[config.mk]
export PLATFORM = ihp-sg13g2
export DESIGN_NAME = div6_seq_flat
export DESIGN_NICKNAME = d
export VERILOG_FILES = /design/src/rtl/div6_seq_pkg.sv /design/src/rtl/div6_seq_if.sv /design/src/rtl/div6_seq_sub_prefix.sv /design/src/rtl/div6_seq.sv /design/src/flat_wrapper.sv
export SDC_FILE = /design/constraint.sdc
export NUM_CORES = 1
export LEC_CHECK = 0
export BUFFER_PORTS_ARGS = -buffer_cell sg13g2_buf_2
export CAP_MARGIN = 0
export CORE_MARGIN = 24
export CORE_UTILIZATION = 51
export DETAILED_ROUTE_END_ITERATION = 12
export GPL_TIMING_DRIVEN = 0
export PLACE_DENSITY = 0.77
export SYNTH_ARGS = -nofsm -noshare
export SYNTH_HDL_FRONTEND = slang
export SYNTH_SLANG_ARGS = --single-unit
[constraint.sdc]
create_clock -name clk -period 1.34 [get_ports clk]
set_input_delay 0.134 -clock clk [delete_from_list [all_inputs] [get_ports clk]]
set_output_delay 0.134 -clock clk [all_outputs]
set_load 0.03 [all_outputs]
[src/rtl/div6_seq_pkg.sv]
// Shared definitions for the sequential restoring divider: FSM state codes,
// default operand width and the iteration-counter width rule.
package div_pkg;

  localparam int DEF_WIDTH = 6;

  typedef enum logic [1:0] {
    IDLE = 2'd0,
    RUN  = 2'd1,
    DONE = 2'd2
  } state_e;

  function automatic int cnt_width(input int width);
    return (width > 1) ? $clog2(width) : 1;
  endfunction

  localparam int DEF_CNT_W = cnt_width(DEF_WIDTH);

endpackage

[src/rtl/div6_seq_if.sv]
// Start/done handshake and operand/result bus between the divider and its requester.
interface div6_seq_if #(
  parameter int WIDTH = div_pkg::DEF_WIDTH
);
  logic             start;
  logic [WIDTH-1:0] dividend;
  logic [WIDTH-1:0] divisor;
  logic             busy;
  logic             done;
  logic [WIDTH-1:0] quotient;
  logic [WIDTH-1:0] remainder;
  logic             div_by_zero;

  modport master (
    output start, dividend, divisor,
    input  busy, done, quotient, remainder, div_by_zero
  );

  modport slave (
    input  start, dividend, divisor,
    output busy, done, quotient, remainder, div_by_zero
  );
endinterface

[src/rtl/div6_seq_sub_prefix.sv]
// N-bit prefix subtractor a - b: adds ~b with carry-in 1 through a Brent-Kung
// generate/propagate tree; borrow is the inverted carry-out.
module sub_prefix #(
  parameter int N = 7
) (
  input  logic [N-1:0] a,
  input  logic [N-1:0] b,
  output logic [N-1:0] diff,
  output logic         borrow
);
  localparam int LV = $clog2(N);

  logic [N-1:0] prop;

  always_comb begin
    logic [N-1:0] gc, pc, gn, pn;
    gc   = a & ~b;
    pc   = a ^ ~b;
    prop = pc;
    // Carry-in of 1 folded into bit 0 so every prefix G is a carry.
    gc[0] = gc[0] | pc[0];

    for (int l = 0; l < LV; l++) begin
      gn = gc;
      pn = pc;
      for (int i = 0; i < N; i++) begin
        if (((i + 1) % (2 << l)) == 0) begin
          gn[i] = gc[i] | (pc[i] & gc[i - (1 << l)]);
          pn[i] = pc[i] & pc[i - (1 << l)];
        end
      end
      gc = gn;
      pc = pn;
    end

    for (int l = LV - 1; l >= 0; l--) begin
      gn = gc;
      pn = pc;
      for (int i = 0; i < N; i++) begin
        if ((((i + 1) % (2 << l)) == (1 << l)) && ((i + 1) > (2 << l))) begin
          gn[i] = gc[i] | (pc[i] & gc[i - (1 << l)]);
          pn[i] = pc[i] & pc[i - (1 << l)];
        end
      end
      gc = gn;
      pc = pn;
    end

    diff   = prop ^ {gc[N-2:0], 1'b1};
    borrow = ~gc[N-1];
  end
endmodule

[src/rtl/div6_seq.sv]
// Sequential unsigned restoring divider: one prefix-subtractor trial per cycle,
// start/done handshake, results held until the next accepted start.
module div6_seq
  import div_pkg::*;
#(
  parameter int WIDTH = DEF_WIDTH
) (
  input  logic       clk,
  input  logic       rst,
  div6_seq_if.slave  bus
);
  localparam int CNT_W = cnt_width(WIDTH);

  localparam logic [1:0] S_IDLE = IDLE;
  localparam logic [1:0] S_RUN  = RUN;
  localparam logic [1:0] S_DONE = DONE;

  logic [1:0]       state_q, state_d;
  logic [WIDTH-1:0] a_q, a_d;
  logic [WIDTH:0]   r_q, r_d;
  logic [WIDTH-1:0] d_q, d_d;
  logic [CNT_W-1:0] cnt_q, cnt_d;
  logic [WIDTH-1:0] quot_q, quot_d;
  logic [WIDTH-1:0] rem_q, rem_d;
  logic             dbz_q, dbz_d;

  logic [WIDTH:0]   trial, diff, r_run;
  logic             borrow, q_bit;
  logic [WIDTH-1:0] a_run;
  // Partial remainder stays below the divisor, so its top bit is never consumed.
  logic             unused_r_msb;

  assign trial        = {r_q[WIDTH-1:0], a_q[WIDTH-1]};
  assign q_bit        = ~borrow;
  assign r_run        = borrow ? trial : diff;
  assign a_run        = {a_q[WIDTH-2:0], q_bit};
  assign unused_r_msb = r_q[WIDTH];

  sub_prefix #(.N(WIDTH + 1)) u_sub (
    .a      (trial),
    .b      ({1'b0, d_q}),
    .diff   (diff),
    .borrow (borrow)
  );

  always_comb begin
    // NOTE: every output gets a default first so no path can infer a latch.
    state_d = state_q;
    a_d     = a_q;
    r_d     = r_q;
    d_d     = d_q;
    cnt_d   = cnt_q;
    quot_d  = quot_q;
    rem_d   = rem_q;
    dbz_d   = dbz_q;
    case (state_q)
      S_IDLE: begin
        if (bus.start) begin
          a_d   = bus.dividend;
          d_d   = bus.divisor;
          r_d   = '0;
          cnt_d = CNT_W'(WIDTH - 1);
          if (bus.divisor == '0) begin
            state_d = S_DONE;
            quot_d  = '1;
            rem_d   = bus.dividend;
            dbz_d   = 1'b1;
          end else begin
            state_d = S_RUN;
          end
        end
      end
      S_RUN: begin
        a_d   = a_run;
        r_d   = r_run;
        cnt_d = cnt_q - 1'b1;
        if (cnt_q == '0) begin
          state_d = S_DONE;
          quot_d  = a_run;
          rem_d   = r_run[WIDTH-1:0];
          dbz_d   = 1'b0;
        end
      end
      S_DONE:  state_d = S_IDLE;
      default: state_d = S_IDLE;
    endcase
  end

  // NOTE: state registers use non-blocking assignments so all flops update together.
  always_ff @(posedge clk or posedge rst) begin
    if (rst) begin
      state_q <= S_IDLE;
      a_q     <= '0;
      r_q     <= '0;
      d_q     <= '0;
      cnt_q   <= '0;
      quot_q  <= '0;
      rem_q   <= '0;
      dbz_q   <= 1'b0;
    end else begin
      state_q <= state_d;
      a_q     <= a_d;
      r_q     <= r_d;
      d_q     <= d_d;
      cnt_q   <= cnt_d;
      quot_q  <= quot_d;
      rem_q   <= rem_d;
      dbz_q   <= dbz_d;
    end
  end

  assign bus.busy        = (state_q == S_RUN);
  assign bus.done        = (state_q == S_DONE);
  assign bus.quotient    = quot_q;
  assign bus.remainder   = rem_q;
  assign bus.div_by_zero = dbz_q;
endmodule

[src/flat_wrapper.sv]
// flat-port wrapper written by rule: the top's interface ports become plain ports
module div6_seq_flat import div_pkg::*;
#(
  parameter int WIDTH = DEF_WIDTH
)
  (clk, rst, bus_start, bus_dividend, bus_divisor, bus_busy, bus_done, bus_quotient, bus_remainder, bus_div_by_zero);
  div6_seq_if #(.WIDTH(WIDTH)) bus_i ();
  input  logic clk;
  input  logic rst;
  input wire logic [$bits(bus_i.start)-1:0] bus_start;
  input wire logic [$bits(bus_i.dividend)-1:0] bus_dividend;
  input wire logic [$bits(bus_i.divisor)-1:0] bus_divisor;
  output wire logic [$bits(bus_i.busy)-1:0] bus_busy;
  output wire logic [$bits(bus_i.done)-1:0] bus_done;
  output wire logic [$bits(bus_i.quotient)-1:0] bus_quotient;
  output wire logic [$bits(bus_i.remainder)-1:0] bus_remainder;
  output wire logic [$bits(bus_i.div_by_zero)-1:0] bus_div_by_zero;
  assign bus_i.start = bus_start;
  assign bus_i.dividend = bus_dividend;
  assign bus_i.divisor = bus_divisor;
  assign bus_busy = bus_i.busy;
  assign bus_done = bus_i.done;
  assign bus_quotient = bus_i.quotient;
  assign bus_remainder = bus_i.remainder;
  assign bus_div_by_zero = bus_i.div_by_zero;
  div6_seq #(.WIDTH(WIDTH)) u_core (.clk(clk), .rst(rst), .bus(bus_i));
endmodule
==> flow_summary.yaml, run 1 <==
run_status:
  run_status: "finished, violations left"
  violations: "setup timing"
logic_synthesis:
  syn_area_per_cell_um2: 15.7
  syn_area_mm2: 0.00345
  synth_top_area_share_pct: 51.1
  syn_nets: 235
  synth_ff_type: "dfrbpq_1"
  synth_most_common_cell: "dfrbpq_1"
  ys_types: 27
  yosysSeqAreaShare_pct: 51.1
  synth_cells: 220
  yosysTopAreaCell: "dfrbpq_1"
  synth_common_cells: "dfrbpq_1, o21ai_1, nand2_1"
  synth-seq-cells: 36
  yosysWarnings: 1
  synth.area.top_cells: "dfrbpq_1, o21ai_1, a21oi_1"
sta:
  hold_viol_final: 0
  drv_fanout: 0
  rsz0062_at_grt: "yes"
  setup_ws_ns: -0.0310
  tightest_slew_ns: 0.240
  finalMaxSlewViolations: 0
  fin_skew_ns: 0.00347
  hold_slack_ns: 0.0775
  period_needed_ns: 1.37
  clock.fmax_ghz: 0.729
  post-route-period-util_pct: 102
  finalSetupViolations: 4
  relSlewSlack_pct: 90.4
power_and_ir_drop:
  p_leak_nw: 168
  pwr-share-comb_pct: 43.3
  ir_drop_mv: 17.5
  p_sw_mw: 1.76
  power_frac_clock_pct: 9.8
  power_switching_share_pct: 34.1
  seqPwrFrac_pct: 46.9
  power.density_mw_per_mm2: 1220
  internal_power_mw: 3.40
drt:
  via_count: 1716
  via_per_inst: 5.78
  finalWirelength_mm: 7.21
  drtPass1Iterations: 4
  drcViolationCount: 0
  drt_iter0_drc: 155
  routedWlPerCell_um: 24.3
  ant_nets: 0
floorplanning:
  taps: 0
  die_h_um: 130
  die_x_um: 130
  ios: 30
  die-area_mm2: 0.0170
  core_area_mm2: 0.00652
  start_util_pct: 53.0
  rows: 21
place:
  gp_congestion: 0.473
  portBuffers: 29
  dpl.hpwl_mm: 5.30
  dpl_cell_area_mm2: 0.00381
worst_setup_path:
  startpoint_type: "flip-flop"
  cp-end-kind: "flip-flop"
  crit_path_max_fanout: 4
  arrival_ns: 1.47
  crit_type: "reg -> reg"
  required_ns: 1.44
clock_network:
  cts_sinks: 36
  cts_buffer_depth: 2
  htreeDepth: 3
  cts_tree: "built"
  cts_buffers: 9
  root_buffer: "buf_4"
  clk_latency_ns: 0.22
  cts_hold_buf: 0
  cts.reportedPaths.clkPinSlew_ns: 0.04
cells_and_area:
  area_growth_syn_to_layout_pct: 22.6
  multi_input_area_mm2: 0.00159
  utilization_pct: 64.9
  register_area_mm2: 0.00177
  nets: 310
  fin_area_mm2: 0.00423
  fillers: 326
  n_antenna_cell: 0
  drive_gt1_share_pct: 22.6
worst_hold_path:
  min_path_type: "in -> reg"
grt:
  overflow: 0
  grt_pass1_wl_mm: 11.4
  grtUsageTotal_pct: 5.92
  grt_pass1_vias: 1752
  grt_max_degree: 9
  grt_antenna_before_repair: 0
run:
  drv_cap: 0
==> power by group through the flow <==
stage          combinational [mW]  sequential (mW)  clock, mW
6_report                     2.23             2.42      0.507
4_1_cts                      2.08             2.41      0.517
3_3_place_gp                 1.84             2.41          0
3_5_place_dp                 1.92             2.42          0
5_1_grt                      2.46             2.47      0.575
2_1_floorplan                1.26             2.52          0
==> registers in the layout, summed over array words and instances (netlist names) <==
signal	cells
u_core.d_q	6
u_core.bus.quotient	6
u_core.state_q	2
u_core.bus.remainder	6
u_core.r_q	6
u_core.cnt_q	3
u_core.bus.div_by_zero	1
u_core.a_q	6
==> what timing repair did <==
item | in CTS | in global routing
resized for setup | 13 | 9
endpoints found under the setup margin | 22 | 22
setup buffers | 13 | 10
pin swaps | 2 | 12
==> final timing paths <==
kind	end	slack (ns)	cells past startpoint	start
max in group asynchronous	u_core.bus.remainder[0]	0.71	4	rst
max	u_core.bus.remainder[0]	-0.03	8	u_core.d_q[1]
min reg2reg	u_core.a_q[0]	0.30	2	u_core.a_q[0]
max reg2reg	u_core.bus.remainder[0]	-0.03	8	u_core.d_q[1]
min	u_core.d_q[4]	0.08	3	bus_divisor[4]
min in group asynchronous	u_core.cnt_q[2]	0.32	3	rst
==> layout make-up <==
class	count	area share, %
buffer	8	1.46
clock buffer	9	3.09
clock inverter	4	0.515
inverter	17	2.23
multi-input combinational	159	37.6
sequential	36	41.9
timing repair buffer	64	13.2
==> critical path, cell delays in order (launching register included) <==
cell	delay (ns)
dfrbpq_2	0.19
nand2b_1	0.10
a221oi_1	0.14
buf_2	0.12
a21oi_2	0.08
or4_1	0.26
a21oi_2	0.09
mux2_2	0.21
a21oi_2	0.06
==> cells in the final DEF (no fill, tap or decap), types with 3 or more instances in the layout <==
cell       n
nor2b_1    6
nand2b_1   7
buf_2     33
dfrbpq_1  32
buf_1     35
buf_4     12
o21ai_1   31
a21o_1     3
nor2_1    19
mux2_1     6
a21oi_2    6
a21oi_1   16
and2_1     8
inv_1     20
nand3_1    7
nand2_1   23
xnor2_1    5
dfrbpq_2   4
nor3_2     3
==> kinds of logic (layout without fill, tap and decap cells) <==
logic type | Yosys count | after routing | share of synthesized area (%)
AO/OA/AOI/OAI | 59 | 59 | 16.4
multiplexers | 8 | 8 | 4.26
flip-flops | 36 | 36 | 51.1
XOR/XNOR | 6 | 6 | 2.52
AND/OR/NAND/NOR | 86 | 86 | 21.3
buffers and inverters | 25 | 102 | 4.47
==> per-layer routing <==
layer	up-vias	share of wire (%)	wire [µm]	GRT usage, %
Metal5	-	0	0	0
Metal1	922	-	-	-
Metal4	0	3.8	271	0
Metal3	57	39	2840	8.40
Metal2	737	57	4090	16.2
==> per-stage QoR <==
step / std cells / worst slack [ns] / TNS [ns] / total power, mW
floorplan: 220 / 0.0557 / 0 / 3.77
global placement: 249 / -0.0878 / -0.605 / 4.25
detailed placement: 262 / -0.308 / -3.22 / 4.35
CTS: 288 / -0.0159 / -0.0159 / 5.01
global route: 297 / -0.122 / -1.13 / 5.51
finish: 297 / -0.0310 / -0.0587 / 5.16
Power figures use the tool's default switching activity.
==> run 2, diff against run 1 <==
--- a/config.mk
+++ b/config.mk
@@ -8,10 +8,10 @@
 export BUFFER_PORTS_ARGS = -buffer_cell sg13g2_buf_2
 export CAP_MARGIN = 0
 export CORE_MARGIN = 24
-export CORE_UTILIZATION = 51
+export CORE_UTILIZATION = 35
 export DETAILED_ROUTE_END_ITERATION = 12
 export GPL_TIMING_DRIVEN = 0
-export PLACE_DENSITY = 0.77
+export PLACE_DENSITY = 0.56
 export SYNTH_ARGS = -nofsm -noshare
 export SYNTH_HDL_FRONTEND = slang
 export SYNTH_SLANG_ARGS = --single-unit
==> flow_summary.yaml, run 2 (synthesis gave the netlist of run 1 again) <==
grt:
  grt_antenna_before_repair: 0
  grtUsageTotal_pct: 4.86
  grt_pass1_vias: 1797
  grt_pass1_wl_mm: 11.4
  grt_max_degree: 9
  overflow: 0
floorplanning:
  core_area_mm2: 0.00934
  die_h_um: 147
  taps: 0
  ios: 30
  die-area_mm2: 0.0217
  start_util_pct: 36.9
  rows: 25
  die_x_um: 147
worst_setup_path:
  arrival_ns: 1.47
  crit_path_max_fanout: 4
  crit_path_top_delay_cell: "mux2_1"
  crit_type: "reg -> reg"
  cpMostUsedCell: "mux2_1"
  required_ns: 1.44
  cp-end-kind: "flip-flop"
  cpPeakStageDelay_ns: 0.20
  startpoint_type: "flip-flop"
  crit_chain: "nand2b_1 -> a221oi_1 -> buf_2 -> a21oi_2 -> buf_1 -> nor2_2 -> mux2_1 -> mux2_1 -> nand3_1"
sta:
  hold_viol_final: 0
  tightest_slew_ns: 0.240
  rsz0062_at_grt: "yes"
  finalSetupViolations: 4
  post-route-period-util_pct: 102
  drv_fanout: 0
  period_needed_ns: 1.37
  setup_ws_ns: -0.0272
  relSlewSlack_pct: 90.4
  finalMaxSlewViolations: 0
  clock.fmax_ghz: 0.731
  fin_setup_tns_ns: -0.0380
  fin_skew_ns: 0.00467
place:
  dpl.cell_count: 262
  gp_congestion: 0.499
  portBuffers: 29
  post-place-ws_ns: -0.382
  dpl.hpwl_mm: 5.57
power_and_ir_drop:
  power.density_mw_per_mm2: 1210
  p_leak_nw: 336
  ir_drop_mv: 9.31
  power_mw: 5.14
clock_network:
  cts_buffers: 9
  cts_sinks: 36
  cts.reportedPaths.clkPinSlew_ns: 0.04
  cts_tree: "built"
  cts_hold_buf: 0
  cts_buffer_depth: 2
  clk_latency_ns: 0.23
  root_buffer: "buf_4"
  htreeDepth: 3
drt:
  finalWirelength_mm: 7.61
  via_per_inst: 5.91
  ant_nets: 0
  dr_wl_metal3_mm: 3.44
  drtPass1Iterations: 6
  drcViolationCount: 0
  drt_iter0_drc: 129
  via_count: 1792
  detail_route.wirelength.metal2_mm: 4.05
  routedWlPerCell_um: 25.1
  wl_metal4_um: 127
cells_and_area:
  layout_commonest_cell: "buf_1"
  fillers: 585
  area_growth_syn_to_layout_pct: 23.3
  register_area_mm2: 0.00177
  drive_gt1_share_pct: 21.1
  multi_input_area_mm2: 0.00160
  nets: 316
  final_cells: 303
  final_cell_mix: "buf_1, buf_2, dfrbpq_1"
  n_antenna_cell: 0
  utilization_pct: 45.6
run_status:
  run_status: "finished, violations left"
  violations: "setup timing"
run:
  drv_cap: 0
worst_hold_path:
  min_path_type: "in -> reg"
[run 2: final timing paths]
path                                 from                       to  slack, ns  cells past startpoint
max reg2reg                 u_core.d_q[1]  u_core.bus.remainder[4]      -0.03                      9
max                         u_core.d_q[1]  u_core.bus.remainder[4]      -0.03                      9
min in group asynchronous             rst        u_core.state_q[1]       0.24                      3
min                        bus_divisor[4]            u_core.d_q[4]       0.07                      3
min reg2reg                 u_core.a_q[0]            u_core.a_q[0]       0.30                      2
max in group asynchronous             rst   u_core.bus.div_by_zero       0.53                      5
[run 2: routing by layer]
layer | vias up | global-route usage (%) | share of wire (%)
Metal3 | 33 | 8.15 | 45
Metal5 | - | 0 | 0
Metal2 | 821 | 11.7 | 53
Metal1 | 938 | - | -
Metal4 | 0 | 0 | 1.7
[run 2: area by class of cell]
| class | count | share of cell area (%) |
|---|---|---|
| repair buffers | 71 | 13.9 |
| clock buffers | 9 | 3.07 |
| multi-input cells | 159 | 37.5 |
| clock inverters | 4 | 0.512 |
| inverters | 17 | 2.22 |
| flip-flops and latches | 36 | 41.6 |
| plain buffers | 7 | 1.24 |
[run 2: what timing repair did]
action                     in CTS  in global routing
setup endpoints to repair      21                 18
pin swaps                       4                 10
setup buffers                  16                 14
gates resized for setup        10                 11
[run 2: critical path, delay by kind of cell (launching register included)]
family,cells,cell delay [ns]
buf+inv,2,0.22
flops,1,0.19
compound gates,2,0.23
mux,2,0.35
simple gates,3,0.25
[run 2: report_power, final]
| group | internal (mW) | total, mW | switching, mW |
|---|---|---|---|
| combinational | 0.957 | 2.22 | 1.26 |
| sequential | 2.16 | 2.41 | 0.247 |
| clock | 0.255 | 0.515 | 0.260 |
| total | 3.38 | 5.14 | 1.77 |
[run 2: metrics by stage]
step | cell area (µm²) | hold slack, ns
floorplan | 3450 | 0.230
global placement | 3710 | 0.274
detailed placement | 3810 | 0.280
CTS | 4110 | 0.0568
global route | 4260 | 0.0399
finish | 4260 | 0.0670
